[config.mk]
export PLATFORM = asap7
export DESIGN_NAME = keypad_scan
export DESIGN_NICKNAME = d
export VERILOG_FILES = /design/src/rtl/keypad_pkg.sv /design/src/rtl/keypad_debounce.sv /design/src/rtl/keypad_scan.sv
export SDC_FILE = /design/constraint.sdc
export NUM_CORES = 1
export LEC_CHECK = 0
export BUFFER_PORTS_ARGS = -buffer_cell BUFx3_ASAP7_75t_R
export CAP_MARGIN = 10
export CORE_UTILIZATION = 45
export CORNER = TC
export CTS_CLUSTER_SIZE = 12
export DETAILED_ROUTE_END_ITERATION = 6
export GPL_TIMING_DRIVEN = 0
export RECOVER_POWER = 100
export SLEW_MARGIN = 20
export SYNTH_ARGS = -nofsm -noshare
export SYNTH_HDL_FRONTEND = slang
export SYNTH_SLANG_ARGS = --single-unit
[constraint.sdc]
# times in ps, capacitances in fF
create_clock -name clk -period 1010 [get_ports clk]
set_clock_uncertainty 15 [all_clocks]
set_input_delay 151.5 -clock clk [delete_from_list [all_inputs] [get_ports clk]]
set_output_delay 151.5 -clock clk [all_outputs]
set_load 5 [all_outputs]
[src/rtl/keypad_pkg.sv]
// Shared key map for the 4x3 keypad scanner: key codes, key indices and helpers.
package keypad_pkg;

    localparam logic [3:0] KEY_0    = 4'd0;
    localparam logic [3:0] KEY_1    = 4'd1;
    localparam logic [3:0] KEY_2    = 4'd2;
    localparam logic [3:0] KEY_3    = 4'd3;
    localparam logic [3:0] KEY_4    = 4'd4;
    localparam logic [3:0] KEY_5    = 4'd5;
    localparam logic [3:0] KEY_6    = 4'd6;
    localparam logic [3:0] KEY_7    = 4'd7;
    localparam logic [3:0] KEY_8    = 4'd8;
    localparam logic [3:0] KEY_9    = 4'd9;
    localparam logic [3:0] KEY_STAR = 4'd10;
    localparam logic [3:0] KEY_HASH = 4'd11;

    localparam int IDX_0    = 10;
    localparam int IDX_8    = 7;
    localparam int IDX_STAR = 9;

    // Key index is row*3 + col; rows run 1-2-3 / 4-5-6 / 7-8-9 / *-0-#.
    function automatic logic [3:0] idx_to_code(input logic [3:0] idx);
        case (idx)
            4'd0:    return KEY_1;
            4'd1:    return KEY_2;
            4'd2:    return KEY_3;
            4'd3:    return KEY_4;
            4'd4:    return KEY_5;
            4'd5:    return KEY_6;
            4'd6:    return KEY_7;
            4'd7:    return KEY_8;
            4'd8:    return KEY_9;
            4'd9:    return KEY_STAR;
            4'd10:   return KEY_0;
            4'd11:   return KEY_HASH;
            default: return KEY_0;
        endcase
    endfunction

    function automatic logic [2:0] col_drive(input logic [1:0] col);
        return ~(3'b001 << col);
    endfunction

endpackage

[src/rtl/keypad_debounce.sv]
// Single-key debouncer: stable state plus agreement counter, updated only on sample_en.
module keypad_debounce #(
    parameter int DEB_SCANS = 3
) (
    input  logic clk,
    input  logic rst,
    input  logic sample_en,
    input  logic pressed,
    output logic held,
    output logic rise
);

    localparam logic [2:0] DEB_LAST = 3'(DEB_SCANS - 1);

    logic [2:0] cnt;

    // Asserted during the sample cycle whose edge flips the stable state 0->1.
    assign rise = sample_en && pressed && !held && (cnt == DEB_LAST);

    always_ff @(posedge clk or posedge rst) begin
        if (rst) begin
            held <= 1'b0;
            cnt  <= 3'd0;
        end else if (sample_en) begin
            if (pressed == held) begin
                cnt <= 3'd0;
            end else if (cnt == DEB_LAST) begin
                held <= pressed;
                cnt  <= 3'd0;
            end else begin
                cnt <= cnt + 3'd1;
            end
        end
    end

endmodule

[src/rtl/keypad_scan.sv]
// 4x3 keypad column scanner, row synchronizer, per-key debounce and press strobe.
// Optional autorepeat of the last strobed key when KEYPAD_AUTOREPEAT_EN is defined.
module keypad_scan
    import keypad_pkg::*;
#(
    parameter int DWELL      = 4,
    parameter int DEB_SCANS  = 3,
    parameter int REPEAT_DLY = 40,
    parameter int REPEAT_PER = 10
) (
    input  logic        clk,
    input  logic        rst,
    input  logic [3:0]  key_row,
    output logic [2:0]  key_col,
    output logic [11:0] key_held,
    output logic        key_press,
    output logic [3:0]  key_code,
    output logic        key0,
    output logic        key8,
    output logic        key_star
);

    localparam int              DW_W       = (DWELL > 1) ? $clog2(DWELL) : 1;
    localparam logic [DW_W-1:0] DWELL_LAST = DW_W'(DWELL - 1);

    logic [3:0]      row_sync_p0;
    logic [3:0]      row_sync_p1;
    logic [DW_W-1:0] dwell;
    logic [1:0]      col;
    logic [1:0]      col_nxt;
    logic            sample;
    logic [11:0]     rise;
    logic            hit;
    logic [3:0]      hit_idx;

    assign sample  = (dwell == DWELL_LAST);
    assign col_nxt = (col == 2'd2) ? 2'd0 : col + 2'd1;

    // Stage p0/p1: two-flop synchronizer for the asynchronous row lines.
    always_ff @(posedge clk or posedge rst) begin
        if (rst) begin
            row_sync_p0 <= 4'b1111;
            row_sync_p1 <= 4'b1111;
            dwell       <= '0;
            col         <= 2'd0;
            key_col     <= 3'b110;
        end else begin
            row_sync_p0 <= key_row;
            row_sync_p1 <= row_sync_p0;
            if (sample) begin
                dwell   <= '0;
                col     <= col_nxt;
                key_col <= col_drive(col_nxt);
            end else begin
                dwell <= dwell + 1'b1;
            end
        end
    end

    for (genvar k = 0; k < 12; k++) begin : g_key
        keypad_debounce #(
            .DEB_SCANS(DEB_SCANS)
        ) u_deb (
            .clk      (clk),
            .rst      (rst),
            .sample_en(sample && (col == 2'(k % 3))),
            .pressed  (~row_sync_p1[k / 3]),
            .held     (key_held[k]),
            .rise     (rise[k])
        );
    end

    // Only the sampled column can rise; the lowest index there is the lowest row.
    always_comb begin
        hit     = 1'b0;
        hit_idx = 4'd0;
        for (int i = 11; i >= 0; i--) begin
            if (rise[i]) begin
                hit     = 1'b1;
                hit_idx = 4'(i);
            end
        end
    end

`ifdef KEYPAD_AUTOREPEAT_EN
    localparam logic [15:0] SCAN_LAST = 16'(3 * DWELL - 1);
    localparam logic [15:0] DLY_SCANS = 16'(REPEAT_DLY);
    localparam logic [15:0] PER_SCANS = 16'(REPEAT_PER);

    logic        rpt_active;
    logic        rpt_first;
    logic [3:0]  rpt_idx;
    logic [15:0] rpt_cyc;
    logic [15:0] rpt_scans;

    always_ff @(posedge clk or posedge rst) begin
        if (rst) begin
            key_press  <= 1'b0;
            key_code   <= 4'd0;
            rpt_active <= 1'b0;
            rpt_first  <= 1'b0;
            rpt_idx    <= 4'd0;
            rpt_cyc    <= 16'd0;
            rpt_scans  <= 16'd0;
        end else if (hit) begin
            key_press  <= 1'b1;
            key_code   <= idx_to_code(hit_idx);
            rpt_active <= 1'b1;
            rpt_first  <= 1'b1;
            rpt_idx    <= hit_idx;
            rpt_cyc    <= 16'd0;
            rpt_scans  <= 16'd0;
        end else if (rpt_active && key_held[rpt_idx]) begin
            key_press <= 1'b0;
            if (rpt_cyc == SCAN_LAST) begin
                rpt_cyc <= 16'd0;
                if (rpt_scans + 16'd1 == (rpt_first ? DLY_SCANS : PER_SCANS)) begin
                    key_press <= 1'b1;
                    rpt_scans <= 16'd0;
                    rpt_first <= 1'b0;
                end else begin
                    rpt_scans <= rpt_scans + 16'd1;
                end
            end else begin
                rpt_cyc <= rpt_cyc + 16'd1;
            end
        end else begin
            key_press  <= 1'b0;
            rpt_active <= 1'b0;
        end
    end
`else
    logic unused_repeat_cfg;
    assign unused_repeat_cfg = ^{32'(REPEAT_DLY), 32'(REPEAT_PER)};

    always_ff @(posedge clk or posedge rst) begin
        if (rst) begin
            key_press <= 1'b0;
            key_code  <= 4'd0;
        end else begin
            key_press <= hit;
            if (hit) begin
                key_code <= idx_to_code(hit_idx);
            end
        end
    end
`endif

    assign key0     = key_held[IDX_0];
    assign key8     = key_held[IDX_8];
    assign key_star = key_held[IDX_STAR];

endmodule

[Yosys cells after proc, flatten, opt, wreduce, memory -nomap -nowiden]
Memory sizes are Yosys's and may differ from the RTL's. A register that Yosys moved wholly into a read port is not among the register bits.
Index checks and enable logic that the tools add are counted.
Word-level totals
  memories: 1
  bits in read-only memories: 64
  word-level logic and storage cells: 204
  flip-flop bits (word level): 64
Cells by class
  bitwise logic cells: 17
  reduce and logical (&&, ||, !) cells: 64
  add/sub/neg operators: 14
  multiplexer cells: 50
  shift operators: 1
  equal/unequal tests: 27
Memories
  (no name shown): depth 16, bits a word 4, rd ports 1, clocked after Yosys merged registers in 1, wr ports 0, line keypad_pkg.sv:23  | case (idx)
Operators with widths (number)
  2-to-1 mux 3 bit: 24
  2-to-1 mux 4 bit: 12
  logical AND 1 bit: 39
  adder 3 x 1 -> 3 bit (second input constant): 12
  == test 3 x 2 -> 1 bit (second input constant): 12
  AND reduction 3 bit: 12
  inverter 1 bit: 16
  == test 1 bit: 12
  logical NOT 1 bit: 12
  2-to-1 mux 1 bit: 12
  adder 2 x 1 -> 2 bit (second input constant): 2
  == test 2 bit (second input constant): 2
  2-to-1 mux 2 bit: 2
  inverter 3 bit: 1
  << shifter 1 x 2 -> 3 bit (first input constant): 1
  == test 2 x 1 -> 1 bit (second input constant): 1
  logical NOT 2 bit: 1

[Logic depth before layout (Yosys ltp)]
Gate-level depths: netlist of the first run.
  depth in word-level cells: 17
  gate-level depth with buffers: 9

[By module]
From an unflattened synthesis of the first run, not the netlist that was laid out.
Unflattened totals
  cells, all modules: 421
  area, all modules: 56.425 um^2
Modules (own cells, without submodules)
  keypad_debounce: cells each 27, area an instance 3.543 um^2, instances 12
  keypad_scan: cells each 97, area an instance 13.909 um^2, instances 1

[Worst setup path before layout of the first run]
Ideal clock, no wire load.
  path kind: reg2reg
  start: register dwell[0]
  end: register key_code[2]
  arrival time: 360.0 ps
  clock period less this slack: 396.1 ps
  setup time: 21.0 ps
  path slack: 613.9 ps
  buffers on the path: 0
  stages on the path, launching flop included: 9
  cell sequence: DFFASRHQNx1 > OR2x6 > OR3x2 > OR5x1 > OA211x2 > OR3x1 > NAND3x1 > OA211x2 > AO221x2
Between the ends
  cells in the longest elaborated chain, start to end: 17
  elaborated cells on any way between the ends: 64
  classes of those cells: eq/ne (1); mux (24); reduce/logical (39)
RTL lines
  start: declaration: line keypad_scan.sv:28  | logic [DW_W-1:0] dwell;
  start signal: assignment: line keypad_scan.sv:55  | dwell <= dwell + 1'b1;
  == test 2 bit (*): line keypad_scan.sv:36  | assign sample = (dwell == DWELL_LAST);
  logical AND 1 bit: line keypad_scan.sv:66  | .sample_en(sample && (col == 2'(k % 3))),
  logical AND 1 bit (3 in a row): line keypad_debounce.sv:18  | assign rise = sample_en && pressed && !held && (cnt == DEB_LAST);
  2-to-1 mux 4 bit or 2-to-1 mux 1 bit (tied branches) (12 in a row): line keypad_scan.sv:78  | if (rise[i]) begin
  end: declaration: line keypad_scan.sv:17  | output logic [3:0] key_code,
Every way passes the cells marked *; elsewhere a longest branch is shown, timed or not.
A chain may end at the register's enable or synchronous reset.

[Worst setup path in the final report of the first run]
Ends and elaborated chain as after synthesis.

==> load_flow_metrics.sql, run 1 <==
INSERT INTO impl_metrics (metric_group, metric, value, unit) VALUES
('cts', 'cts.root.buffer_cell', 'BUFx4', ''),
('cts', 'clock_tree.buffer_depth', '2', ''),
('hold_path', 'hold-path-cell-count', '1', ''),
('grt', 'pin_count_of_the_biggest_net_entering_global_routing', '38', ''),
('detailed_routing', 'detail_route.drc_violations', '0', ''),
('timing', 'max_slew.worst_pin.slew', '293.4', 'ps'),
('layout', 'regArea', '25.78', 'sq um'),
('setup_path', 'cp.arrival', '462', 'ps'),
('timing', 'finalHoldViolations', '0', ''),
('detailed_routing', 'routedWlPerCell', '1.671', 'um'),
('hold_path', 'timing.hold.worst.class', 'reg2reg', ''),
('floorplan', 'fp.coreArea', '119.6', 'sq um'),
('layout', 'fin_nets', '522', ''),
('timing', 'finalSetupViolCount', '0', ''),
('synthesis', 'synthCells', '409', ''),
('detailed_routing', 'routed_via_density', '6.498', ''),
('setup_path', 'worst_setup_path_end_kind', 'flip-flop', ''),
('cts', 'cts_repair_resize_count', '0', ''),
('layout', 'insertedDiodeCount', '0', ''),
('pwr', 'power_density', '3575', 'nW/um^2'),
('setup_path', 'critPathRequiredTime', '1041', 'ps'),
('floorplan', 'fp.dieW', '13.13', 'um'),
('cts', 'post_cts.repair.setup_buffers', '0', ''),
('timing', 'post_route_setup_tns', '0', 'ps'),
('place', 'placement.io_buffers', '28', ''),
('setup_path', 'r2r.worst_path.cells', '8', ''),
('cts', 'clkSinkCount', '68', ''),
('cts', 'htree_levels', '3', ''),
('setup_path', 'setup.worst_path.start_class', 'flip-flop', ''),
('setup_path', 'criticalPathCategory', 'reg2reg', ''),
('synthesis', 'number_of_distinct_standard_cells_referenced_by_the_synthesized_netlist', '31', ''),
('setup_path', 'critical_path_peak_fanout', '9', ''),
('place', 'hpwlAfterDp', '740.2', 'um'),
('cts', 'cts_tree', 'done', ''),
('grt', 'grt.overflow.total', '0', ''),
('floorplan', 'floorplan.initialDensity', '46.61', '%'),
('floorplan', 'floorplan.die_area', '172.3', 'sq um'),
('outcome', 'outcome', 'complete, no violations', ''),
('timing', 'final.period_utilization', '42.75', '%'),
('pwr', 'worst_ir_drop_vdd', '1.727', 'mV'),
('layout', 'area.growth.synth_to_final', '16.12', '%'),
('floorplan', 'io-pin-count', '29', ''),
('synthesis', 'synthesis.area', '55.73', 'sq um'),
('timing', 'max_slew_margin', '8.305', '%'),
('grt', 'grt_util_all_layers', '7.243', '%'),
('detailed_routing', 'dr.pass1.iters', '4', ''),
('synthesis', 'synthesis.yosys.warnings', '1', ''),
('timing', 'finalCriticalPeriod', '431.8', 'ps'),
('synthesis', 'ys_seq_area_share', '46.26', '%'),
('timing', 'fmaxAchievable', '2316', 'MHz'),
('synthesis', 'synth_seq_cells', '68', ''),
('layout', 'multi_input_comb_area', '25.06', 'sq um'),
('place', 'placement.setup.worst_slack', '592.4', 'ps'),
('detailed_routing', 'drt_iter0_markers', '73', ''),
('grt', 'grt_pass1_vias', '3512', ''),
('run', 'drv_cap', '0', ''),
('timing', 'grt_setup_unrepaired', 'false', ''),
('timing', 'report.final.slew_viol_count', '0', ''),
('cts', 'cts_inserted_buffers', '9', ''),
('detailed_routing', 'drt_wl_total', '1004', 'um'),
('place', 'place_congestion', '0.5372', ''),
('cts', 'post_cts_hold_buffer_count', '0', ''),
('pwr', 'p_leak', '45.40', 'nW'),
('floorplan', 'placementRows', '40', ''),
('layout', 'fraction_of_final_layout_cells_sized_beyond_drive_strength_1', '23.80', '%'),
('grt', 'wire_length_of_the_first_global_routing_pass', '1635', 'um'),
('cts', 'cts.reportedPaths.clkPinSlew', '22', 'ps'),
('synthesis', 'synthesis.area_per_instance', '0.1362', 'sq um'),
('detailed_routing', 'route.antenna.remaining_nets', '0', ''),
('detailed_routing', 'vias', '3905', ''),
('floorplan', 'floorplan.die.height', '13.13', 'um'),
('timing', 'setup_ws', '578.2', 'ps'),
('cts', 'clkLatencyLatePin', '63', 'ps'),
('layout', 'number_of_fill_cells_in_the_layout', '682', '');
-- placed cells by master, fill, tap and decap left out --
master / count
NAND3x1: 1
OR2x4: 1
BUFx10: 1
OR4x1: 18
NOR2x1: 10
OA211x2: 3
BUFx2: 55
AOI21x1: 12
XOR2x2: 11
AND2x2: 6
AO21x1: 47
NAND2x1: 17
AND4x1: 10
TIEHIx1: 68
OAI22x1: 2
BUFx4: 9
XNOR2x2: 2
AO211x2: 1
INVx3: 2
AND5x1: 4
INVx4: 1
INVx1: 69
OR2x2: 5
OAI21x1: 15
OA21x2: 23
BUFx8: 1
AND3x1: 18
AO32x1: 1
OR3x1: 31
AO221x2: 1
AO22x1: 4
AND3x2: 1
AO22x2: 1
DFFASRHQNx1: 68
OR5x1: 2
-- routing by layer --
| metal | wire length (um) | GRT usage (%) |
|---|---|---|
| M4 | 61 | 1.876 |
| M7 | 0 | 0 |
| M3 | 493 | 13.82 |
| M5 | 26 | 2.912 |
| M6 | 0 | 0 |
| M2 | 422 | 17.04 |
-- Yosys cell counts (all sizes together) --
library cell,instances,area [sq um]
OR2,6,0.6124
NAND2,17,1.487
NOR2,10,0.8748
OR3,31,2.726
OAI22,2,0.2916
INV,69,3.018
AO221,1,0.1604
XOR2,11,1.764
AO211,1,0.2333
OA21,23,2.347
AO22,5,0.6707
AO21,47,4.112
TIEHI,1,0.04374
AO32,1,0.1166
AOI21,12,1.400
OR5,2,0.2333
OR4,18,1.837
NAND3,1,0.1604
AND4,10,1.021
AND5,4,0.4666
AND3,19,1.677
DFFASRHQN,68,25.78
OAI21,15,1.750
AND2,6,0.5249
XNOR2,2,0.3208
BUF,24,1.750
OA211,3,0.3499
-- metrics by stage --
stage                     std cells  utilization, %  instance area, sq um  hold slack (ps)  total power (W)
after floorplan                 476               -                 58.66            31.63        0.0001655
after global placement          584           53.06                 63.44            31.75        0.0001792
after detailed placement        585           53.35                 63.79            32.40        0.0001808
after CTS                       601           54.76                 65.46            31.79        0.0002353
after global routing            601           54.12                 64.71            32.77        0.0002402
final                           601           54.12                 64.71            31.19        0.0002314
-- kinds of logic (layout without fill, tap and decap cells) --
kind of cell,count (synthesis),after routing,share of synthesized area (%)
compound gates,110,110,20.51
other cells,1,68,0.07849
xor+xnor,13,13,3.741
flops,68,68,46.26
simple gates,124,124,20.85
buf+inv,93,138,8.556
-- power by group --
group	switching [W]	internal (W)	total (W)
Combinational	0.0000400	0.0000343	0.0000743
Clock	0.0000285	0.0000266	0.0000551
Sequential	0.0000169	0.0000850	0.000102
Total	0.0000855	0.000146	0.000231
-- critical path, stage by stage (launching register included) --
cell,delay (ps)
DFFASRHQNx1,78
OR2x4,46
OR3x1,54
OR5x1,61
OA211x2,40
OR3x1,35
NAND3x1,27
OA211x2,33
AO221x2,21
-- final timing paths --
check                                    start               endpoint  slack (ps)
worst max-delay path                  dwell[0]            key_code[2]         578
worst min-delay path            row_sync_p0[2]         row_sync_p1[2]          31
worst max register to register        dwell[0]            key_code[2]         578
worst min register to register  row_sync_p0[2]         row_sync_p1[2]          31
max in group asynchronous                  rst  g_key[7].u_deb.cnt[1]         663
min in group asynchronous                  rst  g_key[9].u_deb.cnt[1]         141
-- final cells by class --
cell class / count / share of cell area (%)
Buffer: 24 / 2.704
Clock buffer: 13 / 2.231
Clock inverter: 3 / 0.3605
Inverter: 69 / 4.664
Multi-Input combinational cell: 247 / 38.73
Sequential cell: 68 / 39.84
Tap cell: 80 / 3.605
Tie cell: 68 / 4.597
Timing Repair Buffer: 29 / 3.267
-- state kept, by name, indices dropped and copies added, names as in the netlist --
name,flops
key_press,1
row_sync_p1,4
col,2
key_col,3
g_key.u_deb.cnt,36
key_code,4
dwell,2
row_sync_p0,4
g_key.u_deb.held,12
Power figures use the tool's default switching activity.
==> run 2, diff against run 1 <==
==> constraint.sdc (replaced) <==
# times in ps, capacitances in fF
create_clock -name clk -period 448 [get_ports clk]
set_clock_uncertainty 15 [all_clocks]
set_input_delay 67.2 -clock clk [delete_from_list [all_inputs] [get_ports clk]]
set_output_delay 67.2 -clock clk [all_outputs]
set_load 5 [all_outputs]
==> load_flow_metrics.sql, run 2 (same netlist as run 1, synthesis figures left out) <==
INSERT INTO impl_metrics (metric_group, metric, value, unit) VALUES
('outcome', 'outcome', 'complete, no violations', ''),
('setup_path', 'critical_path.cell_chain', 'OR2x4 -> OR3x2 -> OR5x1 -> OA211x2 -> OR3x1 -> NAND3x1 -> OA211x2 -> AO221x2', ''),
('timing', 'finalSetupViolCount', '0', ''),
('pwr', 'internal_power_consumption', '0.0003297', 'W'),
('pwr', 'share_comb_of_total_power', '32.3', '%'),
('timing', 'finalCriticalPeriod', '426.2', 'ps'),
('cts', 'clkLatencyLatePin', '63', 'ps'),
('layout', 'area.growth.synth_to_final', '17.19', '%'),
('timing', 'final.period_utilization', '95.14', '%'),
('setup_path', 'critical-path-slowest-cell', 'DFFASRHQNx1', ''),
('setup_path', 'worst_setup_path_end_kind', 'flip-flop', ''),
('pwr', 'p_leak', '46.00', 'nW'),
('pwr', 'p_seq_share', '44.0', '%'),
('place', 'placement.io_buffers', '28', ''),
('layout', 'commonest_non_fill_non_tap_cell_in_the_layout', 'INVx1', ''),
('setup_path', 'criticalPathCategory', 'reg2reg', ''),
('grt', 'grt_pass1_vias', '3519', ''),
('cts', 'cts.root.buffer_cell', 'BUFx4', ''),
('setup_path', 'critPathRequiredTime', '478', 'ps'),
('timing', 'report.final.slew_viol_count', '0', ''),
('floorplan', 'floorplan.die.height', '13.13', 'um'),
('cts', 'post_cts.repair.setup_buffers', '0', ''),
('grt', 'wire_length_of_the_first_global_routing_pass', '1640', 'um'),
('cts', 'htree_levels', '3', ''),
('layout', 'insertedDiodeCount', '0', ''),
('pwr', 'switchingPower', '0.0001931', 'W'),
('detailed_routing', 'drt_iter0_markers', '55', ''),
('layout', 'fin_nets', '530', ''),
('hold_path', 'timing.hold.worst.class', 'in2reg', ''),
('grt', 'grt.overflow.total', '0', ''),
('layout', 'reg.largest.list', 'g_key.u_deb.cnt: 36 flops, g_key.u_deb.held: 12 flops', ''),
('timing', 'grt_setup_unrepaired', 'false', ''),
('floorplan', 'io-pin-count', '29', ''),
('place', 'hpwlAfterDp', '740.2', 'um'),
('floorplan', 'placementRows', '40', ''),
('floorplan', 'floorplan.initialDensity', '46.61', '%'),
('cts', 'cts_inserted_buffers', '9', ''),
('pwr', 'worst_ir_drop_vdd', '4.391', 'mV'),
('pwr', 'power_switching_share', '36.93', '%'),
('place', 'place_congestion', '0.5372', ''),
('floorplan', 'fp.coreArea', '119.6', 'sq um'),
('detailed_routing', 'detail_route.drc_violations', '0', ''),
('detailed_routing', 'routedWlPerCell', '1.667', 'um'),
('timing', 'finalHoldViolations', '0', ''),
('layout', 'mostFrequentLayoutCells', '69 x INVx1, 68 x DFFASRHQNx1, 68 x TIEHIx1', ''),
('cts', 'clkSinkCount', '68', ''),
('grt', 'grt_util_all_layers', '7.258', '%'),
('detailed_routing', 'drt_wl_total', '1015', 'um'),
('setup_path', 'slowest_delay', '78', 'ps'),
('pwr', 'share_clk_of_total_power', '23.8', '%'),
('timing', 'timing.hold.ws', '21.37', 'ps'),
('cts', 'cts_tree', 'done', ''),
('detailed_routing', 'dr.pass1.iters', '4', ''),
('timing', 'fmaxAchievable', '2346', 'MHz'),
('setup_path', 'setup.worst_path.start_class', 'flip-flop', ''),
('layout', 'largest_register_ff_count', '36', ''),
('cts', 'clock_tree.buffer_depth', '2', ''),
('setup_path', 'cpMostUsedCell', 'OA211x2', ''),
('cts', 'cts.reportedPaths.clkPinSlew', '22', 'ps'),
('layout', 'top_reg_by_flops', 'g_key.u_deb.cnt', ''),
('floorplan', 'fp.dieW', '13.13', 'um'),
('detailed_routing', 'vias', '3952', ''),
('floorplan', 'floorplan.die_area', '172.3', 'sq um'),
('layout', 'number_of_fill_cells_in_the_layout', '681', ''),
('timing', 'post_route_setup_tns', '0', 'ps'),
('timing', 'max_slew.worst_pin.slew', '296.1', 'ps'),
('pwr', 'power_density', '8006', 'nW/um^2'),
('layout', 'fraction_of_final_layout_cells_sized_beyond_drive_strength_1', '25.14', '%'),
('detailed_routing', 'route.antenna.remaining_nets', '0', ''),
('setup_path', 'critical_path_peak_fanout', '9', ''),
('timing', 'max_slew_margin', '7.454', '%'),
('detailed_routing', 'routed_via_density', '6.489', ''),
('setup_path', 'cp.arrival', '457', 'ps'),
('grt', 'pin_count_of_the_biggest_net_entering_global_routing', '38', ''),
('run', 'drv_cap', '0', ''),
('pwr', 'total_power', '0.0005229', 'W');
## run 2: changes by cell type in the layout (fill, tap and decap cells not counted), sizes merged
cell and change:
BUF +8
## run 2: worst max-delay path: cells and delay by family, from the launching register on
kind,cells,cell delay [ps]
flip-flops,1,78
AO/OA/AOI/OAI,3,94
AND/OR/NAND/NOR,5,216
## run 2: path summary, 6_finish.rpt
path	from	end	slack (ps)	cells past startpoint
hold / removal	key_row[0]	row_sync_p0[0]	21	3
max in group asynchronous	rst	g_key[7].u_deb.cnt[1]	186	3
setup reg to reg	dwell[0]	key_code[2]	22	8
hold reg to reg	row_sync_p0[2]	row_sync_p1[2]	31	1
min in group asynchronous	rst	g_key[9].u_deb.cnt[1]	57	2
setup / recovery	dwell[0]	key_code[2]	22	8
## run 2: what timing repair did
action / 4_1_cts / 5_1_grt
resized for setup: 0 / 0
endpoints found under the hold margin: 4 / 4
hold buffers: 4 / 4
## run 2: area by class of cell
class / instances / area (sq um) / area share (%)
buffer: 24 / 1.750 / 2.679
clock buffer: 13 / 1.443 / 2.210
clock inverter: 3 / 0.2333 / 0.3572
inverter: 69 / 3.018 / 4.622
multi-input combinational: 247 / 25.08 / 38.40
sequential: 68 / 25.78 / 39.47
tap: 80 / 2.333 / 3.572
tie: 68 / 2.974 / 4.555
timing repair buffer: 37 / 2.697 / 4.130
## run 2: layer usage
metal	GRT usage, %	vias to the layer above	routed length (um)
M1	-	1548	-
M2	17.11	2221	429
M3	13.86	152	496
M4	1.853	31	59
M5	2.912	0	28
M6	0	0	0
M7	0	-	0
## run 2: power by group through the flow
stage,combinational [W],clock [W],sequential (W)
final,0.000169,0.000124,0.000230
after global routing,0.000177,0.000132,0.000233
after CTS,0.000174,0.000127,0.000230
after detailed placement,0.000174,0,0.000234
after global placement,0.000171,0,0.000233
after floorplan,0.000145,0,0.000229
## run 2: per-stage QoR
stage | setup slack [ps] | cells | utilization, % | cell area, sq um
global placement | 1.136 | 584 | 53.06 | 63.44
floorplan | 51.95 | 476 | - | 58.66
CTS | 26.07 | 605 | 55.00 | 65.76
finish | 21.78 | 609 | 54.62 | 65.30
detailed placement | 30.40 | 585 | 53.35 | 63.79
global route | 11.88 | 609 | 54.62 | 65.30
==> run 3, diff against run 2 <==
--- a/config.mk
+++ b/config.mk
@@ -12,6 +12,7 @@
 export CTS_CLUSTER_SIZE = 12
 export DETAILED_ROUTE_END_ITERATION = 6
 export GPL_TIMING_DRIVEN = 0
+export PLACE_DENSITY = 0.67
 export RECOVER_POWER = 100
 export SLEW_MARGIN = 20
 export SYNTH_ARGS = -nofsm -noshare
==> constraint.sdc (replaced) <==
# times in ps, capacitances in fF
create_clock -name clk -period 360 [get_ports clk]
set_clock_uncertainty 15 [all_clocks]
set_input_delay 54 -clock clk [delete_from_list [all_inputs] [get_ports clk]]
set_output_delay 54 -clock clk [all_outputs]
set_load 5 [all_outputs]
==> load_flow_metrics.sql, run 3 (same netlist as run 1, synthesis figures left out) <==
INSERT INTO impl_metrics (metric_group, metric, value, unit) VALUES
('outcome', 'outcome', 'finished with violations', ''),
('outcome', 'violations', 'negative setup slack', ''),
('place', 'dpl-instance-area', '63.79', 'sq um'),
('cts', 'cts.reportedPaths.clkPinSlew', '22', 'ps'),
('timing', 'finalHoldViolations', '0', ''),
('grt', 'grt.overflow.total', '0', ''),
('grt', 'grt_util_all_layers', '7.123', '%'),
('layout', 'largest_register_ff_count', '36', ''),
('timing', 'timing.hold.ws', '10.16', 'ps'),
('pwr', 'worst_ir_drop_vdd', '4.082', 'mV'),
('cts', 'htree_levels', '3', ''),
('floorplan', 'floorplan.die_area', '172.3', 'sq um'),
('place', 'hpwlAfterDp', '727.6', 'um'),
('timing', 'grt_setup_unrepaired', 'true', ''),
('setup_path', 'reg2reg_to', 'key_code[2]', ''),
('pwr', 'total_power', '0.0006618', 'W'),
('run', 'drv_cap', '0', ''),
('setup_path', 'rrSetupSlack', '-16', 'ps'),
('layout', 'fin_nets', '542', ''),
('layout', 'insertedDiodeCount', '0', ''),
('layout', 'fraction_of_final_layout_cells_sized_beyond_drive_strength_1', '27.73', '%'),
('layout', 'finish.cell_count_without_fillers', '621', ''),
('timing', 'finalCriticalPeriod', '376.5', 'ps'),
('timing', 'max_slew.worst_pin.slew', '299.6', 'ps'),
('place', 'dpl.cell_count', '585', ''),
('floorplan', 'fp.coreArea', '119.6', 'sq um'),
('detailed_routing', 'drt_iter0_markers', '54', ''),
('layout', 'commonest_non_fill_non_tap_cell_in_the_layout', 'INVx1', ''),
('timing', 'post_route_setup_tns', '-50.66', 'ps'),
('detailed_routing', 'detail_route.drc_violations', '0', ''),
('floorplan', 'floorplan.die.height', '13.13', 'um'),
('timing', 'max_slew_margin', '6.360', '%'),
('place', 'placement.io_buffers', '28', ''),
('grt', 'pin_count_of_the_biggest_net_entering_global_routing', '38', ''),
('setup_path', 'r2r.worst_path.cells', '8', ''),
('detailed_routing', 'dr.pass1.iters', '4', ''),
('detailed_routing', 'route.antenna.remaining_nets', '0', ''),
('floorplan', 'io-pin-count', '29', ''),
('layout', 'top_reg_by_flops', 'g_key.u_deb.cnt', ''),
('detailed_routing', 'routed_via_density', '6.438', ''),
('setup_path', 'setup.worst_path.start_class', 'flip-flop', ''),
('cts', 'clkLatencyLatePin', '62', 'ps'),
('setup_path', 'critical_path.reg2reg.startpoint', 'dwell[0]', ''),
('timing', 'setup_ws', '-16.49', 'ps'),
('setup_path', 'critPathRequiredTime', '390', 'ps'),
('cts', 'clock_tree.buffer_depth', '2', ''),
('place', 'place_congestion', '0.5641', ''),
('layout', 'number_of_fill_cells_in_the_layout', '642', ''),
('setup_path', 'cp.arrival', '407', 'ps'),
('setup_path', 'criticalPathCategory', 'reg2reg', ''),
('hold_path', 'timing.hold.worst.class', 'in2reg', ''),
('cts', 'clkSinkCount', '68', ''),
('cts', 'cts.root.buffer_cell', 'BUFx4', ''),
('layout', 'area.growth.synth_to_final', '20.46', '%'),
('detailed_routing', 'routedWlPerCell', '1.599', 'um'),
('floorplan', 'floorplan.initialDensity', '46.61', '%'),
('grt', 'grt_pass1_vias', '3708', ''),
('floorplan', 'fp.dieW', '13.13', 'um'),
('pwr', 'p_leak', '49.74', 'nW'),
('timing', 'report.final.slew_viol_count', '0', ''),
('detailed_routing', 'drt_wl_total', '993', 'um'),
('layout', 'design_area', '67.13', 'sq um'),
('cts', 'cts_inserted_buffers', '9', ''),
('setup_path', 'startpoint', 'dwell[0]', ''),
('cts', 'cts_tree', 'done', ''),
('timing', 'finalSetupViolCount', '4', ''),
('floorplan', 'placementRows', '40', ''),
('setup_path', 'worst_setup_path_end_kind', 'flip-flop', ''),
('detailed_routing', 'vias', '3998', ''),
('grt', 'wire_length_of_the_first_global_routing_pass', '1647', 'um'),
('setup_path', 'critPathCapture', 'key_code[2]', ''),
('timing', 'fmaxAchievable', '2656', 'MHz'),
('pwr', 'power_density', '9859', 'nW/um^2'),
('setup_path', 'critical_path_peak_fanout', '6', ''),
('layout', 'reg.largest.list', 'g_key.u_deb.cnt: 36 flops, g_key.u_deb.held: 12 flops', ''),
('timing', 'final.period_utilization', '104.6', '%'),
('layout', 'mostFrequentLayoutCells', '69 x INVx1, 68 x DFFASRHQNx1, 68 x TIEHIx1', '');
## run 3: final cells by class
cell class / instances / area, sq um / share of cell area, %
timing repair buffer: 50 / 4.068 / 6.060
multi-input combinational: 247 / 25.52 / 38.01
inverter: 69 / 3.018 / 4.496
tap: 80 / 2.333 / 3.475
sequential: 68 / 25.78 / 38.40
tie: 68 / 2.974 / 4.431
clock buffer: 13 / 1.545 / 2.302
clock inverter: 3 / 0.2187 / 0.3258
buffer: 23 / 1.677 / 2.498
## run 3: worst min-delay path by stage
stage	from	endpoint	slack, ps	depth (start not counted)
6_report	key_row[1]	row_sync_p0[1]	10	3
5_1_grt	key_row[2]	row_sync_p0[2]	4	3
4_1_cts	key_row[1]	row_sync_p0[1]	6	3
3_5_place_dp	row_sync_p0[0]	row_sync_p1[0]	32	1
3_3_place_gp	row_sync_p0[1]	row_sync_p1[1]	32	1
2_1_floorplan	key_row[0]	row_sync_p0[0]	29	0
## run 3: metal layers
layer | wire length (um) | track usage (%)
M7 | 0 | 0
M6 | 0 | 0
M5 | 27 | 2.703
M4 | 65 | 1.469
M3 | 506 | 14.49
M2 | 393 | 16.13
## run 3: where the power goes
part	leakage, nW	switching [W]	internal (W)	total [W]
Sequential	11.7	0.0000471	0.000239	0.000286
Combinational	35.9	0.000115	0.000103	0.000217
Clock	2.16	0.0000780	0.0000808	0.000159
Total	49.7	0.000240	0.000422	0.000662
## run 3: critical path, stage by stage (launching register included)
cell         delay [ps]
DFFASRHQNx1          67
OR2x6                35
OR5x1                54
OR3x1                32
OA211x2              35
OR3x1                35
NAND3x1              30
OA211x2              34
AO221x2              21
## run 3: through the flow
stage	utilization (%)	worst slack [ps]
5_1_grt	56.15	-23.71
2_1_floorplan	-	-27.67
3_3_place_gp	53.06	-70.51
3_5_place_dp	53.35	-48.20
4_1_cts	56.12	-15.56
6_report	56.15	-16.49
## run 3: repair_timing
item                                    in CTS  in global routing
resized for setup                            4                  2
pin swaps                                    5                 13
setup buffers                                8                  4
hold buffers                                 9                  0
hold endpoints to repair                    25                  0
endpoints found under the setup margin       4                  4
